`config.mk`:
```
export PLATFORM = ihp-sg13g2
export DESIGN_NAME = simple_mem_store
export DESIGN_NICKNAME = d
export VERILOG_FILES = /design/src/rtl/simple_mem_pkg.sv /design/src/rtl/simple_mem_store_regfile.sv /design/src/rtl/simple_mem_store.sv
export SDC_FILE = /design/constraint.sdc
export NUM_CORES = 1
export LEC_CHECK = 0
export BUFFER_PORTS_ARGS = -buffer_cell sg13g2_buf_2
export CAP_MARGIN = 0
export CORE_MARGIN = 25
export CORE_UTILIZATION = 51
export CTS_BUF_LIST = sg13g2_buf_8
export DETAILED_ROUTE_END_ITERATION = 8
export GPL_ROUTABILITY_DRIVEN = 0
export GPL_TIMING_DRIVEN = 0
export PLACE_DENSITY = 0.7
export SLEW_MARGIN = 25
export SYNTH_ARGS = -nofsm -noshare
export SYNTH_HDL_FRONTEND = slang
export SYNTH_SLANG_ARGS = --single-unit
```
`constraint.sdc`:
```
create_clock -name clk -period 15.3 [get_ports clk]
set_clock_uncertainty 0.05 [all_clocks]
set_input_delay 3.06 -clock clk [delete_from_list [all_inputs] [get_ports clk]]
set_output_delay 3.06 -clock clk [all_outputs]
set_load 0.03 [all_outputs]
```
`src/rtl/simple_mem_pkg.sv`:
```
// Shared types and defaults for the simple memory request target.
// The state encoding is used by the top-level FSM and its output decode.
package simple_mem_pkg;

    localparam int MEM_ADDR_W  = 4;
    localparam int MEM_DATA_W  = 32;
    localparam int MEM_DEF_LAT = 2;

    typedef enum logic [1:0] {
        IDLE = 2'd0,
        BUSY = 2'd1,
        RESP = 2'd2,
        HOLD = 2'd3
    } mem_state_t;

    // busy_o covers the wait-state countdown and the completion cycle
    function automatic logic mem_busy_state(input mem_state_t st);
        return (st == BUSY) || (st == RESP);
    endfunction

endpackage

```
`src/rtl/simple_mem_store_regfile.sv`:
```
// DEPTH x DATA_W register-file store: one synchronous write port,
// one combinational read port, whole array cleared by asynchronous reset.
module mem_regfile #(
    parameter int ADDR_W = 4,
    parameter int DATA_W = 32
) (
    input  logic              clk,
    input  logic              reset,
    input  logic              we,
    input  logic [ADDR_W-1:0] waddr,
    input  logic [DATA_W-1:0] wdata,
    input  logic [ADDR_W-1:0] raddr,
    output logic [DATA_W-1:0] rdata
);

    localparam int DEPTH = 2 ** ADDR_W;

    logic [DATA_W-1:0] mem_q [DEPTH];

    // Storage array: cleared on reset, written when the write port is enabled
    always_ff @(posedge clk or posedge reset) begin
        if (reset) begin
            for (int i = 0; i < DEPTH; i++) begin
                mem_q[i] <= '0;
            end
        end else if (we) begin
            mem_q[waddr] <= wdata;
        end
    end

    assign rdata = mem_q[raddr];

endmodule

```
`src/rtl/simple_mem_store.sv`:
```
// Target of the simple memory request interface: accepts one request at a
// time, waits LAT (plus stalled) cycles, then pulses ready for one cycle.
module simple_mem_store
    import simple_mem_pkg::*;
#(
    parameter int ADDR_W = MEM_ADDR_W,
    parameter int DATA_W = MEM_DATA_W,
    parameter int LAT    = MEM_DEF_LAT
) (
    input  logic              clk,
    input  logic              reset,
    input  logic              mem_req_i,
    input  logic              mem_req_rnw_i,
    input  logic [ADDR_W-1:0] mem_req_addr_i,
    input  logic [DATA_W-1:0] mem_req_wdata_i,
    input  logic              stall_i,
    output logic              mem_req_ready_o,
    output logic [DATA_W-1:0] mem_req_rdata_o,
    output logic              busy_o
);

    localparam logic [3:0] LAT_C = 4'(LAT);

    mem_state_t        state_q, state_d;
    logic [3:0]        cnt_q, cnt_d;
    logic              rnw_q, rnw_d;
    logic [ADDR_W-1:0] addr_q, addr_d;
    logic [DATA_W-1:0] wdata_q, wdata_d;
    logic              ready_q, ready_d;
    logic              busy_q, busy_d;
    logic [DATA_W-1:0] rdata_q, rdata_d;

    logic              eff_rnw_s;
    logic [ADDR_W-1:0] eff_addr_s;
    logic [DATA_W-1:0] eff_wdata_s;
    logic              enter_resp_s;
    logic              rf_we_s;
    logic [DATA_W-1:0] rf_rdata_s;

    // With LAT == 0 the access happens on the accept edge itself, so the
    // live inputs stand in for the capture registers while in IDLE.
    always_comb begin
        if (state_q == IDLE) begin
            eff_rnw_s   = mem_req_rnw_i;
            eff_addr_s  = mem_req_addr_i;
            eff_wdata_s = mem_req_wdata_i;
        end else begin
            eff_rnw_s   = rnw_q;
            eff_addr_s  = addr_q;
            eff_wdata_s = wdata_q;
        end
    end

    // Next-state, counter and capture-register decode
    always_comb begin
        state_d = state_q;
        cnt_d   = cnt_q;
        rnw_d   = rnw_q;
        addr_d  = addr_q;
        wdata_d = wdata_q;
        case (state_q)
            IDLE: begin
                if (mem_req_i) begin
                    rnw_d   = mem_req_rnw_i;
                    addr_d  = mem_req_addr_i;
                    wdata_d = mem_req_wdata_i;
                    cnt_d   = LAT_C;
                    state_d = (LAT_C == 4'd0) ? RESP : BUSY;
                end else begin
                    state_d = IDLE;
                end
            end
            BUSY: begin
                if (!stall_i) begin
                    cnt_d = (cnt_q == 4'd0) ? 4'd0 : (cnt_q - 4'd1);
                    if (cnt_q <= 4'd1) begin
                        state_d = RESP;
                    end else begin
                        state_d = BUSY;
                    end
                end else begin
                    state_d = BUSY;
                end
            end
            RESP: begin
                state_d = mem_req_i ? HOLD : IDLE;
            end
            HOLD: begin
                if (!mem_req_i) begin
                    state_d = IDLE;
                end else begin
                    state_d = HOLD;
                end
            end
            default: begin
                state_d = IDLE;
            end
        endcase
    end

    assign enter_resp_s = (state_d == RESP);
    assign rf_we_s      = enter_resp_s && !eff_rnw_s;

    // Output decode from the next state so the outputs are plain flops
    always_comb begin
        ready_d = enter_resp_s;
        busy_d  = mem_busy_state(state_d);
        if (enter_resp_s && eff_rnw_s) begin
            rdata_d = rf_rdata_s;
        end else begin
            rdata_d = rdata_q;
        end
    end

    // State, counter, capture and output registers
    always_ff @(posedge clk or posedge reset) begin
        if (reset) begin
            state_q <= IDLE;
            cnt_q   <= 4'd0;
            rnw_q   <= 1'b0;
            addr_q  <= '0;
            wdata_q <= '0;
            ready_q <= 1'b0;
            busy_q  <= 1'b0;
            rdata_q <= '0;
        end else begin
            state_q <= state_d;
            cnt_q   <= cnt_d;
            rnw_q   <= rnw_d;
            addr_q  <= addr_d;
            wdata_q <= wdata_d;
            ready_q <= ready_d;
            busy_q  <= busy_d;
            rdata_q <= rdata_d;
        end
    end

    mem_regfile #(
        .ADDR_W(ADDR_W),
        .DATA_W(DATA_W)
    ) u_regfile (
        .clk   (clk),
        .reset (reset),
        .we    (rf_we_s),
        .waddr (eff_addr_s),
        .wdata (eff_wdata_s),
        .raddr (eff_addr_s),
        .rdata (rf_rdata_s)
    );

    assign mem_req_ready_o = ready_q;
    assign busy_o          = busy_q;
    assign mem_req_rdata_o = rdata_q;

endmodule

```
Yosys cells after proc, flatten, opt, wreduce, memory -nomap -nowiden

Index checks and enable logic that the tools add are counted.

Flip-flop bits (word level): 589
Bits of input ports: 41
Output and inout port bits: 34
Word-level logic and storage cells: 65

Add/subtract/negate cells: 1
Order comparisons: 3
Equality and inequality tests: 7
Mux-type cells: 18
Bitwise logic cells: 1
Reduce and logical (&&, ||, !) cells: 11

Operators with widths:

| operator                                                    | number |
|---|---|
| bitwise mux 512 bit                                         | 1 |
| binary-select mux 32 bit (select 4 bit)                     | 1 |
| demux 32 bit (select 4 bit)                                 | 1 |
| 2-to-1 mux 32 bit                                           | 4 |
| 2-to-1 mux 4 bit                                            | 4 |
| case mux 4 bit (2 select lines)                             | 1 |
| equality test 2 bit (second input constant)                 | 3 |
| 2-to-1 mux 2 bit                                            | 3 |
| case mux 2 bit (3 select lines)                             | 1 |
| greater-or-equal comparator 5 bit (second input constant)   | 1 |
| less-than comparator 5 x 1 -> 1 bit (second input constant) | 1 |
| NOT 4 -> 5 bit                                              | 1 |
| equality test 2 x 1 -> 1 bit (second input constant)        | 2 |
| <= comparator 4 x 1 -> 1 bit (second input constant)        | 1 |
| zero test 4 bit                                             | 1 |
| != test 2 bit (second input constant)                       | 2 |
| subtractor 4 x 1 -> 4 bit (second input constant)           | 1 |
| logical AND 1 bit                                           | 3 |
| AND reduction 3 bit                                         | 1 |
| zero test 2 bit                                             | 1 |
| 2-to-1 mux 1 bit                                            | 2 |
| AND reduction 2 bit                                         | 1 |
| nonzero test 2 bit                                          | 1 |
| OR reduction 2 bit                                          | 1 |
| other kinds (2)                                             | 2 |

Depth between registers and ports, before layout

Gate-level depths: netlist (run 1).

Depth after elaboration: 8
Gate-level depth with buffers: 13
Depth with buffers taken out: 6

By module

Synthesis (run 1) repeated with hierarchy kept, for this count alone.

Cells, all modules: 1681
Area total of the unflattened synthesis: 49806.5 um2

By module, submodules not included:

| module           | instances | cells an instance | area an instance (um2) | seq. area each (um2) |
|---|---|---|---|---|
| mem_regfile      | 1         | 1457              | 43704.7                | 25082.3 |
| simple_mem_store | 1         | 224               | 6101.8                 | 3772.1 |

Worst setup path before layout (run 1)

Ideal clock, no wire load.

Path kind: input port to flip-flop
Start point: input mem_req_addr_i[0]
End point: register u_regfile.mem_q[511] (netlist bit)
Library setup time: 0.124 ns
Data arrival time: 3.967 ns
Required time: 15.126 ns
Slack: 11.158 ns
Stages: 11
Path buffers: 5
Cell sequence: buf_1 -> nor4_1 -> a21o_1 -> buf_4 -> nand3_1 -> buf_2 -> nor2_2 -> buf_8 -> buf_8 -> nor2_1 -> a21oi_1

Cells in the longest elaborated chain, start to end: 7
Elaborated cells on any way between the ends: 8
Those cells by class: 2 x order compare; 4 x mux; 1 x bitwise; 1 x reduce/logical

Ends and longest elaborated chain:

| what                                                                                                                  | line                           | RTL |
|---|---|---|
| start, declared                                                                                                       | simple_mem_store.sv:14         | `input logic [ADDR_W-1:0] mem_req_addr_i,` |
| 2-to-1 mux 4 bit *                                                                                                    | simple_mem_store.sv:43         | `if (state_q == IDLE) begin` |
| NOT 4 -> 5 bit (implied by the code) *                                                                                | simple_mem_store_regfile.sv:27 | `mem_q[waddr] <= wdata;` |
| greater-or-equal comparator 5 bit (implied by the code) / less-than comparator 5 x 1 -> 1 bit (equally long branches) | simple_mem_store_regfile.sv:27 |  |
| logical AND 1 bit (implied by the code)                                                                               | simple_mem_store_regfile.sv:27 |  |
| 2-to-1 mux 32 bit (implied by the code)                                                                               | simple_mem_store_regfile.sv:27 |  |
| demux 32 bit (select 4 bit) *                                                                                         | simple_mem_store_regfile.sv:27 |  |
| bitwise mux 512 bit *                                                                                                 | simple_mem_store_regfile.sv:27 |  |
| end signal, assigned by index                                                                                         | simple_mem_store_regfile.sv:27 |  |
| end, declared                                                                                                         | simple_mem_store_regfile.sv:18 | `logic [DATA_W-1:0] mem_q [DEPTH];` |

Every way passes the cells marked *; elsewhere a longest branch is shown, timed or not.
A chain may end at the register's enable or synchronous reset.

Worst setup path after layout (run 1)

Start point: input mem_req_addr_i[0]
End point: register rdata_q[27] (netlist: mem_req_rdata_o[27])

Cells in the longest elaborated chain, start to end: 5

Ends and longest elaborated chain:

| what                                                 | line                           | RTL |
|---|---|---|
| 2-to-1 mux 4 bit                                     | simple_mem_store.sv:43         |  |
| NOT 4 -> 5 bit (implied by the code)                 | simple_mem_store_regfile.sv:31 | `assign rdata = mem_q[raddr];` |
| binary-select mux 32 bit (select 4 bit)              | simple_mem_store_regfile.sv:31 |  |
| 2-to-1 mux 32 bit (implied by the code) (2 in a row) | simple_mem_store_regfile.sv:31 |  |
| end signal, assigned                                 | simple_mem_store.sv:134        | `rdata_q <= rdata_d;` |
| end, declared                                        | simple_mem_store.sv:31         | `logic [DATA_W-1:0] rdata_q, rdata_d;` |

No other way between the ends. The select of a mux whose other input is x is not followed.

==> summary.txt, run 1 <==
Die
  – Die area: 130000 µm²
  – Row count: 81
  – CORE AREA: 94800 µm²
  – Chip Width: 360 µm
  – Tap Cells: 0
  – # IOs: 75
  – Initial Utilization: 0.518
  – Die Height: 360 µm

Route
  – Pre-antenna DRT Iters: 5
  – Post-route ant nets: 0
  – DR vias/cell: 7.69
  – Detailed Route Iter0 Violations: 2063
  – Via count: 23700
  – Post-Route WL: 144 mm
  – Post-route DRC: 0
  – Post-DR wirelength/cell: 46.8 µm

Clock tree
  – Total CTS buffers: 91
  – Worst-Skew Late Latency: 370 ps
  – CTS HTree Levels: 4
  – Clock root buffer: buf_8
  – Reg clk slew, reported paths: 30 ps
  – Post-CTS repair timing setup buffer count: 0
  – TritonCTS sink count: 589
  – Max Root-Sink Buffers: 3
  – Hold Buf Count CTS: 0
  – Gates resized, CTS repair: 0
  – TritonCTS clock tree: built

Timing
  – Fin. Hold Viols: 0
  – Worst-margin pin slew: 631 ps
  – Max Clock Freq: 0.201 GHz
  – Setup TNS: 0 ps
  – Tmin final: 4980 ps
  – Setup Viol. Count Final: 0
  – Hold_ws: 250 ps
  – Rel. slew slack: 0.748
  – RSZ-0062 raised after global routing: false
  – Final Max Slew Viols: 0
  – Final period util: 0.326
  – Max-fanout violation count: 1

Worst setup path
  – Startpoint types: primary input
  – CP Class: primary input to flip-flop
  – Critical Path Sink Type: flip-flop
  – Critical Path RT: 15490 ps
  – Highest net fanout along the worst path: 8
  – Worst Path Arrival: 5170 ps

Global routing
  – Largest net degree at the start of global routing: 17
  – Global-route wire length before repair: 204 mm
  – Number of global-route vias before repair: 23500
  – Tot GR Track Use: 0.141
  – Initial antenna violation count: 0
  – Global route overflow: 0

Power
  – Worst VDD drop: 1790 µV
  – Pwr/cell area: 110 nW/µm²
  – Leak: 2.91 µW

Finish
  – Area Overhead vs Synth: 11.1%
  – Fin cells: 3076
  – Final #Nets: 3109
  – Share of cells above drive strength 1: 0.148
  – Final Cell Area: 54500 µm²

Yosys
  – Flip-flop and latch count after synthesis: 589
  – Syn Area/Cell: 19.1 µm²
  – Count of cell types in the netlist: 25
  – Top cells by area, synth: dfrbpq_1 (59%), a21oi_1 (13%), nor2_1 (8.1%)
  – Syn_nets: 2606
  – Synth warn: 1
  – Share of the synthesized area in the top cell type: 0.588
  – Syn Inst Count: 2565
  – Post-synthesis sequential area ratio: 0.588
  – Synthesized area: 49100 µm²
  – Leading area contributor after synthesis: dfrbpq_1

Run status
  – Outcome: finished, violations left
  – Failing checks: max-fanout violations

Place
  – I/O Buffers: 70
  – Placed cell count: 2975
  – Area after DPL: 52200 µm²
  – Detailed placement HPWL: 114 mm

Run
  – Maxcap violations: 0

Hold path
  – Class of the tightest hold or removal check: flip-flop to flip-flop
==> layout by cell type (no fill, tap or decap) <==
cell type	synthesis	final
buf_2	69	139
a21o_1	3	3
nor2_1	549	549
nor2_2	17	17
buf_16	6	6
antennanp	0	3
or2_1	2	2
nor4_2	33	33
nand2b_1	1	1
nor3_1	3	3
inv_1	6	6
buf_4	47	47
o21ai_1	7	7
and3_1	1	1
a22oi_1	256	256
mux2_1	40	40
nand3_1	6	6
nor4_1	1	1
nand3b_1	1	1
buf_8	114	212
and2_1	35	35
nand2_1	4	4
buf_1	57	397
dfrbpq_1	589	589
a21oi_1	710	710
nor2b_1	8	8
==> per-stage QoR <==
stage	total power (µW)	setup slack, ps	utilization
final	5970	10320	0.575
after global routing	6170	10310	0.575
after CTS	5900	10360	0.575
after detailed placement	5060	9970	0.550
after global placement	4930	-1190	0.524
after floorplan	4310	2100	-
==> final timing paths <==
| check | startpoint | slack [ps] | cells after the start | endpoint |
|---|---|---|---|---|
| worst max register to register | state_q[0]$_DFF_PP0_ | 12450 | 15 | mem_req_rdata_o[27]$_DFFE_PP0P_ |
| max in group asynchronous | reset | 10800 | 8 | u_regfile.mem_q[136]$_DFFE_PP0P_ |
| worst min-delay path | cnt_q[3]$_DFFE_PP0P_ | 250 | 2 | cnt_q[3]$_DFFE_PP0P_ |
| min in group asynchronous | reset | 3530 | 5 | u_regfile.mem_q[86]$_DFFE_PP0P_ |
| worst max-delay path | mem_req_addr_i[0] | 10320 | 12 | mem_req_rdata_o[27]$_DFFE_PP0P_ |
| worst min register to register | cnt_q[3]$_DFFE_PP0P_ | 250 | 2 | cnt_q[3]$_DFFE_PP0P_ |
==> critical path, stage by stage <==
cell     delay (ps)
buf_1           110
and2_1          110
mux2_1           90
buf_4           110
buf_16           80
buf_1           480
buf_4           280
buf_1           300
a22oi_1         130
a21oi_1         210
nor4_2          120
a21oi_1          90
==> sequential cells by signal (all words and copies together) (netlist names) <==
signal           flops
cnt_q                4
rnw_q                1
mem_req_ready_o      1
wdata_q             32
addr_q               4
u_regfile.mem_q    512
state_q              2
mem_req_rdata_o     32
busy_o               1
==> report_power, final <==
part	internal (µW)	switching (µW)	total, µW
clock	471	394	867
sequential	3010	229	3240
combinational	629	1230	1860
total	4110	1860	5970
==> per-layer routing <==
layer | GRT usage | wire, µm
Metal5 | 0.00802 | 3010
Metal4 | 0.0240 | 14800
Metal3 | 0.235 | 66200
Metal2 | 0.303 | 59800
==> logic make-up (layout without fill, tap and decap cells) <==
| group | after synthesis | in the layout | share of synthesized area |
|---|---|---|---|
| compound gates | 976 | 976 | 0.190 |
| simple gates | 661 | 661 | 0.111 |
| flops | 589 | 589 | 0.588 |
| buf+inv | 299 | 807 | 0.0961 |
| mux | 40 | 40 | 0.0148 |
| other cells | 0 | 3 | 0 |
==> synth_stat cells (all sizes together) <==
cell	instances
mux2	40
nor4	34
nand2	4
a21o	3
nor2b	8
inv	6
and3	1
nor3	3
nand2b	1
buf	293
a22oi	256
or2	2
nor2	566
nand3	6
o21ai	7
dfrbpq	589
nand3b	1
and2	35
a21oi	710
==> cell type report <==
type,instances,area (µm²)
flip-flops and latches,589,28900
clock buffers,98,2310
plain buffers,293,4680
diodes,3,16.3
repair buffers,410,3100
multi-input cells,1677,15500
inverters,6,32.7
fillers,4846,40300
No activity file was read; power rests on OpenSTA's default activity.
==> run 2: changes to the inputs <==
==> constraint.sdc (replaced) <==
create_clock -name clk -period 5.1 [get_ports clk]
set_clock_uncertainty 0.05 [all_clocks]
set_input_delay 1.02 -clock clk [delete_from_list [all_inputs] [get_ports clk]]
set_output_delay 1.02 -clock clk [all_outputs]
set_load 0.03 [all_outputs]
==> summary.txt, run 2 (synthesis gave the netlist of run 1 again) <==
Run status
  – Outcome: finished, violations left
  – Failing checks: max-fanout violations

Die
  – Chip Width: 360 µm
  – Die area: 130000 µm²
  – # IOs: 75
  – Row count: 81
  – Initial Utilization: 0.518
  – Die Height: 360 µm
  – Tap Cells: 0
  – CORE AREA: 94800 µm²

Timing
  – Max Clock Freq: 0.340 GHz
  – Rel. slew slack: 0.758
  – Final Max Slew Viols: 0
  – Setup TNS: 0 ps
  – Worst-margin pin slew: 606 ps
  – Fin. Hold Viols: 0
  – Setup Viol. Count Final: 0
  – RSZ-0062 raised after global routing: false
  – Fin worst setup slack: 2160 ps
  – Tmin final: 2940 ps
  – Final period util: 0.577
  – Max-fanout violation count: 1

Global routing
  – Metal2 Use GR: 0.310
  – Global route hottest layer: Metal2
  – Global-route wire length before repair: 203 mm
  – Number of global-route vias before repair: 23300
  – Tot GR Track Use: 0.141
  – Initial antenna violation count: 0
  – Metal3 Use GR: 0.237
  – Largest net degree at the start of global routing: 17
  – Global route overflow: 0
  – Metal4 usage: 0.0175

Place
  – I/O Buffers: 70
  – Setup WS pre-CTS: 1800 ps
  – Detailed placement HPWL: 114 mm

Finish
  – Share of cells above drive strength 1: 0.148
  – Area Overhead vs Synth: 11.0%
  – Commonest cells after routing, fill and taps aside: a21oi_1 (710), dfrbpq_1 (589), nor2_1 (549), buf_1 (395), a22oi_1 (256)
  – Number of flip-flops in the largest register: 512
  – Most flop-heavy register: u_regfile.mem_q
  – Number of fill cells in the layout: 4888
  – Commonest non-fill, non-tap cell in the layout: a21oi_1
  – Number of diodes: 0
  – Final #Nets: 3107

Route
  – DR vias/cell: 7.68
  – Post-route DRC: 0
  – Pre-antenna DRT Iters: 5
  – Post-route ant nets: 0
  – Post-DR wirelength/cell: 47.1 µm
  – Detailed Route Iter0 Violations: 2355
  – Via count: 23600
  – Post-Route WL: 145 mm

Clock tree
  – Worst-Skew Late Latency: 370 ps
  – Gates resized, CTS repair: 0
  – Hold Buf Count CTS: 0
  – Max Root-Sink Buffers: 3
  – TritonCTS clock tree: built
  – CTS HTree Levels: 4
  – Reg clk slew, reported paths: 30 ps
  – Total CTS buffers: 91
  – TritonCTS sink count: 589
  – Clock root buffer: buf_8
  – Post-CTS repair timing setup buffer count: 0

Worst setup path
  – Worst Path Arrival: 3130 ps
  – CP peak stage delay: 460 ps
  – Crit path max-delay family: buffers and inverters
  – Critical Path RT: 5290 ps
  – Worst path bufs/invs: 6
  – Critical Path Sink Type: flip-flop
  – CP Cell Sequence: buf_1 > and2_1 > mux2_1 > buf_4 > buf_16 > buf_1 > buf_4 > buf_1 > a22oi_1 > a21oi_1 > nor4_2 > a21oi_1
  – CP Class: primary input to flip-flop
  – Highest net fanout along the worst path: 8
  – Top cell by count, worst path: buf_1
  – Slowest CP cell: buf_1
  – Startpoint types: primary input

Power
  – Leak: 2.91 µW
  – Overall power: 17900 µW
  – Pwr/cell area: 329 nW/µm²
  – Worst VDD drop: 4480 µV

Run
  – Maxcap violations: 0

Hold path
  – Class of the tightest hold or removal check: flip-flop to flip-flop
run 2: path summary, 6_finish.rpt:
path	endpoint	start	slack, ps	cells after the start
min reg2reg	cnt_q[3]$_DFFE_PP0P_	cnt_q[3]$_DFFE_PP0P_	250	2
max in group asynchronous	u_regfile.mem_q[34]$_DFFE_PP0P_	reset	2940	7
max	mem_req_rdata_o[26]$_DFFE_PP0P_	mem_req_addr_i[1]	2160	12
min	cnt_q[3]$_DFFE_PP0P_	cnt_q[3]$_DFFE_PP0P_	250	2
max reg2reg	mem_req_rdata_o[26]$_DFFE_PP0P_	state_q[0]$_DFF_PP0_	2230	15
min in group asynchronous	u_regfile.mem_q[472]$_DFFE_PP0P_	reset	1200	4
run 2: final cells by class:
cell class,count,area [µm²],share of cell area
inverter,6,38.1,0.000699
timing repair buffer,408,3090,0.0567
clock inverter,3,16.3,0.000300
buffer,293,4680,0.0860
multi-input combinational,1677,15500,0.285
sequential,589,28900,0.530
clock buffer,97,2290,0.0420
run 2: stage by stage:
| stage | std cells | hold WS, ps | utilization | instance area, µm² |
|---|---|---|---|---|
| after global placement | 2635 | 226 | 0.524 | 49700 |
| after CTS | 3073 | 246 | 0.575 | 54500 |
| after global routing | 3073 | 260 | 0.575 | 54500 |
| after floorplan | 2565 | 211 | - | 49100 |
| after detailed placement | 2973 | 236 | 0.550 | 52200 |
| final | 3073 | 245 | 0.575 | 54500 |
run 2: routing by layer:
layer | vias up | routed length (µm)
Metal4 | 119 | 12700
Metal5 | - | 2170
Metal3 | 1401 | 67200
Metal1 | 10500 | -
Metal2 | 11600 | 62600
run 2: where the power goes:
part | internal (µW) | switching [µW]
Clock | 1400 | 1190
Combinational | 1890 | 3730
Sequential | 9030 | 683
Total | 12300 | 5600
run 2: worst register-to-register path, stage delays in order, from the launching register on:
cell and delay [ps]:
dfrbpq_1 180, buf_8 80, or2_1 120, buf_8 90, buf_16 70, buf_1 170
mux2_1 180, buf_4 110, buf_16 80, buf_1 470, buf_4 290, buf_1 280
a22oi_1 140, a21oi_1 240, nor4_2 120, a21oi_1 90
==> run 3: changes to the inputs <==
==> constraint.sdc (replaced) <==
create_clock -name clk -period 2.9 [get_ports clk]
set_clock_uncertainty 0.05 [all_clocks]
set_input_delay 0.58 -clock clk [delete_from_list [all_inputs] [get_ports clk]]
set_output_delay 0.58 -clock clk [all_outputs]
set_load 0.03 [all_outputs]
==> summary.txt, run 3 (synthesis gave the netlist of run 1 again) <==
Run status
  – Outcome: finished, violations left
  – Failing checks: max-fanout violations

Power
  – Worst VDD drop: 11100 µV
  – Overall power: 31500 µW
  – Leak: 2.92 µW
  – Pwr/cell area: 578 nW/µm²

Worst setup path
  – CP Class: flip-flop to flip-flop
  – CP peak stage delay: 390 ps
  – Slowest CP cell: buf_1
  – Critical Path RT: 3080 ps
  – Worst path bufs/invs: 8
  – CP Cell Sequence: buf_8 > or2_1 > buf_8 > buf_16 > buf_1 > and3_1 > a21oi_1 > buf_4 > buf_1 > buf_2 > buf_1 > a21oi_1 > nor4_2 > a21oi_1
  – Crit path max-delay family: buffers and inverters
  – Worst Path Arrival: 2940 ps
  – Startpoint types: flip-flop
  – Critical Path Sink Type: flip-flop
  – Highest net fanout along the worst path: 8

Clock tree
  – Hold Buf Count CTS: 0
  – Max Root-Sink Buffers: 3
  – Post-CTS repair timing setup buffer count: 0
  – TritonCTS clock tree: built
  – Worst-Skew Late Latency: 370 ps
  – TritonCTS sink count: 589
  – Total CTS buffers: 91
  – Clock root buffer: buf_8
  – Reg clk slew, reported paths: 40 ps
  – CTS HTree Levels: 4

Global routing
  – Largest net degree at the start of global routing: 17
  – Tot GR Track Use: 0.140
  – Global-route wire length before repair: 203 mm
  – Global route overflow: 0
  – Initial antenna violation count: 0
  – Number of global-route vias before repair: 23200

Finish
  – Footprint of the multi-input gates: 15500 µm²
  – Final #Nets: 3107
  – Number of flip-flops in the largest register: 512
  – Number of diodes: 0
  – Share of cells above drive strength 1: 0.148
  – Number of fill cells in the layout: 4829
  – Area Overhead vs Synth: 11.0%
  – Most flop-heavy register: u_regfile.mem_q
  – Commonest non-fill, non-tap cell in the layout: a21oi_1
  – Register area: 28900 µm²
  – Commonest cells after routing, fill and taps aside: a21oi_1 (710), dfrbpq_1 (589), nor2_1 (549), buf_1 (394), a22oi_1 (256)

Route
  – Post-Route WL: 144 mm
  – Pre-antenna DRT Iters: 5
  – Post-route ant nets: 0
  – Via count: 23600
  – Detailed Route Iter0 Violations: 2199
  – Post-route DRC: 0
  – Post-DR wirelength/cell: 47.0 µm
  – DR vias/cell: 7.69

Timing
  – Rel. slew slack: 0.786
  – Final period util: 0.952
  – Tmin final: 2760 ps
  – Fin worst setup slack: 140 ps
  – Max-fanout violation count: 1
  – Setup Viol. Count Final: 0
  – Max Clock Freq: 0.362 GHz
  – Final Max Slew Viols: 0
  – Worst-margin pin slew: 536 ps
  – Fin. Hold Viols: 0
  – RSZ-0062 raised after global routing: false

Die
  – # IOs: 75
  – Die area: 130000 µm²
  – Chip Width: 360 µm
  – Tap Cells: 0
  – Row count: 81
  – CORE AREA: 94800 µm²
  – Die Height: 360 µm
  – Initial Utilization: 0.518

Place
  – Setup WS pre-CTS: 76.6 ps
  – I/O Buffers: 70
  – Detailed placement HPWL: 114 mm

Hold path
  – Class of the tightest hold or removal check: flip-flop to flip-flop

Run
  – Maxcap violations: 0
## run 3: cell types whose count changed in the layout (fill, tap and decap cells not counted), sizes merged
cell and change:
inv -1
## run 3: metrics by stage
stage	instances	util	instance area, µm²	TNS [ps]	hold WS (ps)
floorplan	2565	-	49100	0	211
global placement	2635	0.525	49700	-411	229
detailed placement	2973	0.550	52200	0	236
CTS	3072	0.575	54500	0	246
global route	3072	0.575	54500	0	264
finish	3072	0.575	54500	0	248
## run 3: final timing paths
kind	cells after the start	start	slack [ps]	to
setup / recovery	14	state_q[1]$_DFF_PP0_	140	mem_req_rdata_o[31]$_DFFE_PP0P_
setup reg to reg	14	state_q[1]$_DFF_PP0_	140	mem_req_rdata_o[31]$_DFFE_PP0P_
hold reg to reg	2	cnt_q[3]$_DFFE_PP0P_	250	cnt_q[3]$_DFFE_PP0P_
hold / removal	2	cnt_q[3]$_DFFE_PP0P_	250	cnt_q[3]$_DFFE_PP0P_
min in group asynchronous	4	reset	810	wdata_q[17]$_DFFE_PP0P_
max in group asynchronous	7	reset	1140	u_regfile.mem_q[8]$_DFFE_PP0P_
## run 3: layout make-up
cell class,instances,area share
Buffer,293,0.0860
Timing Repair Buffer,408,0.0567
Inverter,6,0.000833
Multi-Input combinational cell,1677,0.285
Clock inverter,2,0.000233
Sequential cell,589,0.530
Clock buffer,97,0.0420
## run 3: power breakdown
| group | total, µW | internal (µW) | switching [µW] |
|---|---|---|---|
| clock | 4560 | 2460 | 2090 |
| combinational | 9850 | 3300 | 6550 |
| sequential | 17100 | 15900 | 1210 |
| total | 31500 | 21700 | 9850 |
## run 3: layer usage
metal | vias to the layer above | global-route usage | wire length, µm
Metal4 | 89 | 0.0212 | 13700
Metal5 | - | 0.00550 | 2020
Metal1 | 10500 | - | -
Metal2 | 11600 | 0.302 | 61100
Metal3 | 1484 | 0.238 | 67500
## run 3: tightest hold or removal path: stages (launching register included)
cell,delay (ps)
dfrbpq_1,190
o21ai_1,50
inv_1,30
## run 3: what timing repair did
action | CTS | global route
endpoints found under the setup margin | 0 | 4
resized for setup | 0 | 1
hold endpoints to repair | 0 | 0
